[src/rtl/riscv_inst_encoder_pkg.sv]
// Purpose: shared types and RV32I encoding constants for the instruction encoder.
// Contents: request opcode enum, error-code enum, FSM state enum,
//           encode-result struct, opcode/funct3/funct7 constants.
package riscv_inst_encoder_pkg;

  typedef enum logic [2:0] {
    ENC_ADD  = 3'd0,
    ENC_ADDI = 3'd1,
    ENC_LW   = 3'd2,
    ENC_SW   = 3'd3,
    ENC_JAL  = 3'd4,
    ENC_BEQ  = 3'd5,
    ENC_END  = 3'd6
  } enc_op_e;

  typedef enum logic [1:0] {
    ERR_NONE = 2'd0,
    ERR_OP   = 2'd1,
    ERR_IMM  = 2'd2,
    ERR_WRAP = 2'd3
  } enc_err_e;

  typedef enum logic [1:0] {
    ST_IDLE  = 2'd0,
    ST_RUN   = 2'd1,
    ST_DRAIN = 2'd2,
    ST_DONE  = 2'd3
  } enc_state_e;

  // Result of encoding one request: classification flags plus the packed word
  typedef struct packed {
    logic        bad_op;
    logic        bad_imm;
    logic        is_end;
    logic [31:0] word;
  } enc_result_t;

  localparam logic [6:0] OPC_OP     = 7'b0110011;
  localparam logic [6:0] OPC_OP_IMM = 7'b0010011;
  localparam logic [6:0] OPC_LOAD   = 7'b0000011;
  localparam logic [6:0] OPC_STORE  = 7'b0100011;
  localparam logic [6:0] OPC_BRANCH = 7'b1100011;
  localparam logic [6:0] OPC_JAL    = 7'b1101111;

  localparam logic [2:0] F3_ADD  = 3'b000;
  localparam logic [2:0] F3_ADDI = 3'b000;
  localparam logic [2:0] F3_LW   = 3'b010;
  localparam logic [2:0] F3_SW   = 3'b010;
  localparam logic [2:0] F3_BEQ  = 3'b000;
  localparam logic [6:0] F7_ADD  = 7'b0000000;

endpackage

[src/rtl/riscv_enc_fifo.sv]
// Purpose: small synchronous FIFO buffering encoded words ahead of imem.
// Ports: clk, rst_n (async active-low), push/wdata, pop/rdata (head word),
//        full, empty. Push when full and pop when empty are ignored.
module riscv_enc_fifo #(
  parameter int unsigned DEPTH = 4,
  parameter int unsigned W     = 32
) (
  input  logic         clk,
  input  logic         rst_n,
  input  logic         push,
  input  logic [W-1:0] wdata,
  input  logic         pop,
  output logic [W-1:0] rdata,
  output logic         full,
  output logic         empty
);

  localparam int unsigned PW = $clog2(DEPTH);

  logic [W-1:0] mem [DEPTH];
  logic [PW:0]  wr_ptr;
  logic [PW:0]  rd_ptr;
  logic         do_push;
  logic         do_pop;

  // Extra pointer MSB distinguishes full from empty when indices match
  assign empty   = (wr_ptr == rd_ptr);
  assign full    = (wr_ptr[PW] != rd_ptr[PW]) && (wr_ptr[PW-1:0] == rd_ptr[PW-1:0]);
  assign rdata   = mem[rd_ptr[PW-1:0]];
  assign do_push = push && !full;
  assign do_pop  = pop && !empty;

  // Pointer state
  always_ff @(posedge clk or negedge rst_n) begin
    if (!rst_n) begin
      wr_ptr <= '0;
      rd_ptr <= '0;
    end else begin
      if (do_push) wr_ptr <= wr_ptr + (PW+1)'(1);
      if (do_pop)  rd_ptr <= rd_ptr + (PW+1)'(1);
    end
  end

  // Storage needs no reset; contents are only visible while non-empty
  always_ff @(posedge clk) begin
    if (do_push) mem[wr_ptr[PW-1:0]] <= wdata;
  end

endmodule

[src/rtl/riscv_inst_encoder.sv]
// Purpose: packs field-level instruction requests into RV32I words and streams
//          them into imem at consecutive word addresses.
// Ports: start_i begins a load; in_valid/in_ready + in_op/rd/rs1/rs2/imm request;
//        imem_wen/imem_ready/imem_addr/imem_wdata write port; done_o, err_o,
//        err_code (first error wins), count_o (words written since start).
module riscv_inst_encoder
  import riscv_inst_encoder_pkg::*;
#(
  parameter int unsigned ADDR_W    = 10,
  parameter int unsigned BASE_ADDR = 0,
  parameter int unsigned DEPTH     = 4
) (
  input  logic              clk,
  input  logic              rst_n,
  input  logic              start_i,
  input  logic              in_valid,
  output logic              in_ready,
  input  enc_op_e           in_op,
  input  logic [4:0]        in_rd,
  input  logic [4:0]        in_rs1,
  input  logic [4:0]        in_rs2,
  input  logic [31:0]       in_imm,
  output logic              imem_wen,
  input  logic              imem_ready,
  output logic [ADDR_W-1:0] imem_addr,
  output logic [31:0]       imem_wdata,
  output logic              done_o,
  output logic              err_o,
  output enc_err_e          err_code,
  output logic [ADDR_W-1:0] count_o
);

  localparam logic [ADDR_W-1:0] BASE = ADDR_W'(BASE_ADDR);

  // Encode one request and range-check its immediate
  function automatic enc_result_t encode(input enc_op_e op, input logic [4:0] rd,
                                         input logic [4:0] rs1, input logic [4:0] rs2,
                                         input logic [31:0] imm);
    enc_result_t r;
    logic i_ok, b_ok, j_ok;
    r    = '0;
    // Sign-extension test: all bits above the field's sign bit equal it
    i_ok = (imm[31:11] == '0) || (imm[31:11] == '1);
    b_ok = ((imm[31:12] == '0) || (imm[31:12] == '1)) && !imm[0];
    j_ok = ((imm[31:20] == '0) || (imm[31:20] == '1)) && !imm[0];
    case (op)
      ENC_ADD:  r.word = {F7_ADD, rs2, rs1, F3_ADD, rd, OPC_OP};
      ENC_ADDI: begin
        r.word    = {imm[11:0], rs1, F3_ADDI, rd, OPC_OP_IMM};
        r.bad_imm = !i_ok;
      end
      ENC_LW: begin
        r.word    = {imm[11:0], rs1, F3_LW, rd, OPC_LOAD};
        r.bad_imm = !i_ok;
      end
      ENC_SW: begin
        r.word    = {imm[11:5], rs2, rs1, F3_SW, imm[4:0], OPC_STORE};
        r.bad_imm = !i_ok;
      end
      ENC_BEQ: begin
        r.word    = {imm[12], imm[10:5], rs2, rs1, F3_BEQ, imm[4:1], imm[11], OPC_BRANCH};
        r.bad_imm = !b_ok;
      end
      ENC_JAL: begin
        r.word    = {imm[20], imm[10:1], imm[11], imm[19:12], rd, OPC_JAL};
        r.bad_imm = !j_ok;
      end
      ENC_END: r.is_end = 1'b1;
      default: r.bad_op = 1'b1;
    endcase
    return r;
  endfunction

  enc_state_e  state;
  enc_result_t enc;
  logic [31:0] head;
  logic        full;
  logic        empty;
  logic        accept;
  logic        push;
  logic        pop;
  logic        active;

  assign enc        = encode(in_op, in_rd, in_rs1, in_rs2, in_imm);
  assign in_ready   = (state == ST_RUN) && !full;
  assign accept     = in_valid && in_ready;
  assign push       = accept && !enc.bad_op && !enc.bad_imm && !enc.is_end;
  assign active     = (state == ST_RUN) || (state == ST_DRAIN);
  assign imem_wen   = active && !empty;
  assign pop        = imem_wen && imem_ready;
  // Stale buffer contents are hidden when no write is requested
  assign imem_wdata = imem_wen ? head : '0;

  riscv_enc_fifo #(.DEPTH(DEPTH), .W(32)) u_fifo (
    .clk   (clk),
    .rst_n (rst_n),
    .push  (push),
    .wdata (enc.word),
    .pop   (pop),
    .rdata (head),
    .full  (full),
    .empty (empty)
  );

  // Control FSM with address, count and error bookkeeping
  always_ff @(posedge clk or negedge rst_n) begin
    if (!rst_n) begin
      state     <= ST_IDLE;
      imem_addr <= BASE;
      count_o   <= '0;
      done_o    <= 1'b0;
      err_o     <= 1'b0;
      err_code  <= ERR_NONE;
    end else if ((state == ST_IDLE || state == ST_DONE) && start_i) begin
      state     <= ST_RUN;
      imem_addr <= BASE;
      count_o   <= '0;
      done_o    <= 1'b0;
      err_o     <= 1'b0;
      err_code  <= ERR_NONE;
    end else begin
      if (pop) begin
        imem_addr <= imem_addr + ADDR_W'(1);
        count_o   <= count_o + ADDR_W'(1);
      end
      // Request errors take precedence over a same-cycle wrap
      if (!err_o && accept && (enc.bad_op || enc.bad_imm)) begin
        err_o    <= 1'b1;
        err_code <= enc.bad_op ? ERR_OP : ERR_IMM;
      end else if (!err_o && pop && (imem_addr == '1)) begin
        err_o    <= 1'b1;
        err_code <= ERR_WRAP;
      end
      case (state)
        ST_RUN:   if (accept && enc.is_end) state <= ST_DRAIN;
        ST_DRAIN: if (empty) begin
          state  <= ST_DONE;
          done_o <= 1'b1;
        end
        default: ;
      endcase
    end
  end

endmodule

[config.mk]
export PLATFORM = asap7
export DESIGN_NAME = riscv_inst_encoder
export DESIGN_NICKNAME = d
export VERILOG_FILES = /design/src/rtl/riscv_inst_encoder_pkg.sv /design/src/rtl/riscv_enc_fifo.sv /design/src/rtl/riscv_inst_encoder.sv
export SDC_FILE = /design/constraint.sdc
export NUM_CORES = 1
export LEC_CHECK = 0
export BUFFER_PORTS_ARGS = -buffer_cell BUFx2_ASAP7_75t_R
export CORE_MARGIN = 1.2
export CORE_UTILIZATION = 40
export CORNER = WC
export CTS_BUF_LIST = BUFx8_ASAP7_75t_R
export CTS_CLUSTER_SIZE = 12
export DETAILED_ROUTE_END_ITERATION = 8
export PLACE_DENSITY = 0.65
export SLEW_MARGIN = 20
export SYNTH_ARGS = -nofsm -noshare
export SYNTH_HDL_FRONTEND = slang
export SYNTH_SLANG_ARGS = --single-unit
[constraint.sdc]
# times in ps, capacitances in fF
create_clock -name clk -period 1580 [get_ports clk]
set_clock_uncertainty 20 [all_clocks]
set_input_delay 79 -clock clk [delete_from_list [all_inputs] [get_ports clk]]
set_output_delay 79 -clock clk [all_outputs]
set_load 5 [all_outputs]
# Word-level counts from Yosys, hierarchy flattened
# Memories as Yosys holds them, arrays and structs flattened.
# Index checks and enable logic that the tools add are counted.
# word_totals
reg_bits,32
mem_bits_rw,128
input_bits,55
wordCells,103
n_memories,1
# op_classes
addsub,4
eq_ne,18
mux,25
n_reduce_logical,47
# memory_table
name,words,word_bits,read_ports,rd_clocked_by_memory_dff,write_ports,line_no,source
u_fifo.mem,4,32,1,0,1,riscv_enc_fifo.sv:20,logic [W-1:0] mem [DEPTH];
# op_table
operator,n
$pmux W32 S6,1
$mux W10,4
$mux W32,1
$eq A21 B21 Y1 const B,1
$logic_not A21 Y1,1
$add A10 B1 Y10 const B,2
$eq A20 B20 Y1 const B,1
$logic_not A20 Y1,1
$logic_and A1 B1 Y1,18
$mux W2,7
$eq A12 B12 Y1 const B,1
$logic_not A12 Y1,1
$eq A10 B10 Y1 const B,1
$mux W1,10
$eq A3 B3 Y1 const B,3
$logic_not A1 Y1,9
$reduce_or A7 Y1,1
$add A3 B1 Y3 const B,2
$eq A3 B2 Y1 const B,2
$logic_or A1 B1 Y1,6
$ne A3 B1 Y1 const B,2
$reduce_bool A2 Y1,3
$reduce_bool A3 Y1,2
$eq A2 B2 Y1 const B,2
other kinds (12),12

# Depth between registers and ports, before layout
# logic_depth
word_depth,11
depth_mapped,11
depth_no_buf,7

# Hierarchy
# Synthesis repeated with hierarchy kept, for this count alone.
# unflattened
hier_cells,1039
hier_area_um2,125.855
# modules_own_cells
mod,instances,cells_per_inst,area_per_inst_um2,seq_area_each_um2
riscv_enc_fifo,1,739,91.008,39.599
riscv_inst_encoder,1,300,34.846,9.856

# Least setup slack after synthesis
# Ideal clock, no wire load.
# synth_path
kind,flip-flop to flip-flop
start,register u_fifo.wr_ptr[0]
end,register err_code[0]
setup_time_ps,33.3
arrival_ps,499.4
required_time_ps,1526.7
path_slack_ps,1027.3
stages_incl_launch_ff,9
path_cell_list,DFFASRHQNx1 XOR2x1 OA31x2 NAND2x1 OR3x1 OAI21x1 OA21x2 AO32x1 BUFx2
# synth_between
elab_chain_len,9
word_cells_on_any_way,16
classes_between,eq/ne: 2; mux: 2; reduce/logical: 12
# synth_rtl
element,line_no,source
from (decl),riscv_enc_fifo.sv:21,logic [PW:0] wr_ptr;
from (signal assigned),riscv_enc_fifo.sv:39,if (do_push) wr_ptr <= wr_ptr + (PW+1)'(1);
$eq A2 B2 Y1,riscv_enc_fifo.sv:28,assign full = (wr_ptr[PW] != rd_ptr[PW]) && (wr_ptr[PW-1:0] == rd_ptr[PW-1:0]);
$logic_and A1 B1 Y1,riscv_enc_fifo.sv:28,
$logic_not A1 Y1,riscv_inst_encoder.sv:85,assign in_ready = (state == ST_RUN) && !full;
$logic_and A1 B1 Y1,riscv_inst_encoder.sv:85,
$logic_and A1 B1 Y1,riscv_inst_encoder.sv:86,assign accept = in_valid && in_ready;
$logic_and A1 B1 Y1 (2 in a row),riscv_inst_encoder.sv:127,if (!err_o && accept && (enc.bad_op || enc.bad_imm)) begin
$mux W2,riscv_inst_encoder.sv:127,
$mux W2,riscv_inst_encoder.sv:114,end else if ((state == ST_IDLE || state == ST_DONE) && start_i) begin
to (signal assigned),riscv_inst_encoder.sv:129,err_code <= enc.bad_op ? ERR_OP : ERR_IMM;
to (decl),riscv_inst_encoder.sv:29,"output enc_err_e err_code,"
# Parallel ways exist; a longest one is shown, timed or not.
# A chain may end at the register's enable or synchronous reset.

# Worst setup path after layout
# layout_path
start,register u_fifo.rd_ptr[0]
end,output imem_wdata[18]
# layout_between
elab_chain_len,4
word_cells_on_any_way,5
classes_between,eq/ne: 1; mux: 1; reduce/logical: 2; memory: 1
# layout_rtl
element,line_no,source
from (decl),riscv_enc_fifo.sv:22,logic [PW:0] rd_ptr;
from (signal assigned),riscv_enc_fifo.sv:40,if (do_pop) rd_ptr <= rd_ptr + (PW+1)'(1);
$eq A3 B3 Y1,riscv_enc_fifo.sv:27,assign empty = (wr_ptr == rd_ptr);
$logic_not A1 Y1,riscv_inst_encoder.sv:89,assign imem_wen = active && !empty;
$logic_and A1 B1 Y1,riscv_inst_encoder.sv:89,
$mux W32 (*),riscv_inst_encoder.sv:92,assign imem_wdata = imem_wen ? head : '0;
to (decl),riscv_inst_encoder.sv:26,"output logic [31:0] imem_wdata,"
# Every way passes the cells marked *; elsewhere a longest branch is shown, timed or not.

==> impl_summary.txt <==
----------------------------------------------------
[CTS]
  CTS tree ... built
  Clock sinks ... ~150
  Post-CTS Setup Repair Bufs ... 0
  Clock edge transition at the registers on the reported setup and hold paths ... between 20 and 30 ps
  Clock buffers created by TritonCTS ... 17
  Number of H-tree levels ... 4
  Clock tree buffer depth ... 2
  CTS-repair resized insts ... 0
  Clock network latency to the later pin of the worst-skew pair ... approximately 93 ps
  Clk root buf ... BUFx8
  Number of hold buffers added after cts ... 0

[Yosys]
  Proportion of netlist area held by the largest area contributor ... 0.288
  Yosys reg bits ... approximately 150
  Gate count of the mapped netlist ... ~950
  Cell types occupying the most area after synthesis ... DFFHQNx1, AOI21x1, DFFASRHQNx1, AND3x1, NAND2x1
  YS warnings ... 1
  Most area-hungry cell type in the Yosys netlist ... DFFHQNx1
  Part of the Yosys area used for sequential elements ... 0.388
  Post-synth design cell area ... between 100 and 150 um^2
  Post-Synthesis Mean Instance Area ... roughly 0.13 um^2
  Number of distinct library cells after synthesis ... 35

[Setup path]
  Startpoint-to-endpoint class of the critical path ... register to primary output
  Reg-to-Reg Start ... u_fifo.rd_ptr[0]
  Largest fanout of any net on the critical path ... 81
  Crit path capture type ... primary output
  Data arrival time at the worst-slack endpoint ... approximately 700 ps
  Reg2Reg Capture Point ... u_fifo.mem[1][14]
  Flop2flop setup slack ... a little over 800 ps
  Sort of element at the start of the critical path ... register
  Depth of the worst register-to-register path ... 8
  Worst EP required ... between 1000 and 1500 ps

[STA]
  Tightest Pin Transition ... about 250 ps
  Final setup TNS ... 0 ps
  Share of the clock period used by the worst path after layout ... 0.508
  Count of final max-slew check failures ... 0
  Max-slew headroom at the worst pin ... 0.215
  Worst hold margin ... roughly 2.8 ps
  Final setup viols ... 0
  RSZ-0062 raised after global routing ... false
  Clock period minus final worst setup slack ... ~800 ps
  FMAX ... between 1000 and 1500 MHz
  Number of hold-slack violations in the final timing report ... 0

[Outcome]
  Run status ... complete, no violations

[Drt]
  DRC violation count after routing ... 0
  Antenna viol nets, final ... 0
  Average vias per placed instance ... between 7 and 8
  First-pass iteration count of the detailed router ... 3
  M3 routed wirelength ... 1.23 mm
  Sum of M4 wire segment lengths after detailed routing ... 189 um
  Post-route M2 wirelength ... between 1 and 1.5 mm
  Routed via count ... between 8,000 and 9,000
  First DRT Iteration DRCs ... between 100 and 150
  Wire length per cell after detailed routing ... about 2.2 um
  Total Routed Length ... 2.57 mm

[Min path]
  Worst min-delay path category ... input pin to asynchronous set/reset pin

[Global routing]
  Wire length of the first global-routing pass ... 3.97 mm
  Grt ovf ... 0
  Via count of the first global-routing pass ... about 7,700
  Pin count of the biggest net entering global routing ... 82
  GRT Resource Usage Total ... 0.0786

[Finish]
  Commonest non-fill, non-tap cell in the layout ... BUFx2
  Leading cell types in the layout, fill and taps excluded ... BUFx2, DFFHQNx1, AND3x1, AOI21x1, INVx1
  Antenna Diode Count ... 0
  Final #Nets ... about 1,100
  Non-filler instance count after layout ... between 1,000 and 1,500
  Layout overhead on the synthesized area ... 11.2%
  Share of cells above drive strength 1 ... 0.302

[Floorplan]
  Die ar. ... 393 um^2
  Count of pins on the block boundary ... ~110
  Overall die height ... slightly below 20 um
  X dimension of the die ... 19.8 um
  Starting Density ... 0.412
  Floorplan core area ... around 300 um^2
  Row count ... between 60 and 70

[Placement]
  Placed instance count ... about 1,200
  Count of input and output buffers ... between 100 and 150
  Global placer's final weighted congestion ... between 0.5 and 0.6
  Hpwl dp ... roughly 1.8 mm

[Run]
  MaxCap Viol Count ... 0

[Power and ir drop]
  Peak supply drop ... ~1.5 mV
  Power density normalized to cell area ... slightly below 4000 nW/um^2
  Leakage power figure ... 1.45 uW

----------------------------------------------------
-- state kept, by name (all words and copies together), names as in the netlist --
register	cells
u_fifo.mem	120
err_o	1
err_code	2
u_fifo.rd_ptr	3
imem_addr	10
done_o	1
state	2
count_o	10
u_fifo.wr_ptr	3
-- synthesized netlist by cell type --
cell type      n
NAND2x1       93
AO22x1         2
NOR2x1        11
TIEHIx1        1
AND4x2         1
XNOR2x1        1
OR2x2          5
OR3x1         14
BUFx4f         2
NAND2x2        1
BUFx6f        10
INVx1        100
AO32x1         8
AOI21x1      105
XOR2x2         6
OA31x2         1
OR4x1         11
OA211x2       65
AOI22x1        9
AO221x1        1
DFFASRHQNx1   32
BUFx2         63
AND2x2        26
XOR2x1         1
XNOR2x2        6
AND4x1        13
AO21x1        54
OA21x2        49
OAI22x1        5
AND3x1       117
OAI21x1       10
BUFx12f        1
BUFx3          7
DFFHQNx1     120
NOR3x1         1
-- area by class of cell --
cell class | instances | area, um^2
clock buffers | 17 | 2.97
clock inverters | 15 | 3.05
fillers | 1504 | 160
inverters | 100 | 4.37
multi-input cells | 616 | 62.8
flip-flops and latches | 152 | 47.1
well taps | 126 | 3.67
tie cells | 32 | 1.40
repair buffers | 128 | 9.68
-- report_power, final --
group	leakage [uW]	switching [uW]	total [uW]	internal, uW
registers	0.457	29.0	183	154
clock network	0.0843	39.1	73.0	33.8
logic	0.906	147	264	116
total	1.45	215	520	304
-- metrics by stage --
stage               setup WS (ps)  area, um^2  utilization  total power, uW
floorplan                    1027         123            -              402
global placement              765         129        0.436              450
detailed placement            754         129        0.436              452
CTS                           763         135        0.457              523
global route                  748         135        0.458              541
finish                        777         135        0.458              520
-- worst max-delay path by stage --
| stage | cells past startpoint | end | startpoint | slack [ps] |
|---|---|---|---|---|
| after floorplan | 8 | err_code[0] | u_fifo.wr_ptr[0] | 1027 |
| after global placement | 8 | u_fifo.mem[1][12] | in_op[0] | 765 |
| after detailed placement | 8 | u_fifo.mem[1][3] | in_op[0] | 754 |
| after CTS | 6 | imem_wdata[4] | u_fifo.rd_ptr[0] | 763 |
| after global routing | 8 | imem_wdata[18] | u_fifo.rd_ptr[0] | 748 |
| final | 8 | imem_wdata[18] | u_fifo.rd_ptr[0] | 777 |
-- cell families after synthesis --
logic type	count (synthesis)	share of synthesized area
XOR/XNOR	14	0.0187
other	1	0.000360
buffers and inverters	183	0.0950
flip-flops	152	0.388
AO/OA/AOI/OAI	309	0.283
AND/OR/NAND/NOR	293	0.215
-- per-layer routing --
metal / track usage / part of all wire
M6: 0 / 0
M3: 0.158 / 0.48
M2: 0.185 / 0.42
M5: 0.0189 / 0.028
M7: 0 / 0
M4: 0.0210 / 0.074
-- worst max-delay path: stages (launching register included) --
cell and delay, ps:
DFFASRHQNx1 123, BUFx5 121, BUFx2 91, BUFx10 54, BUFx10 43, NAND2x1 15, OA211x2 54, OA21x2 40
BUFx2 43
Power figures use the tool's default switching activity.
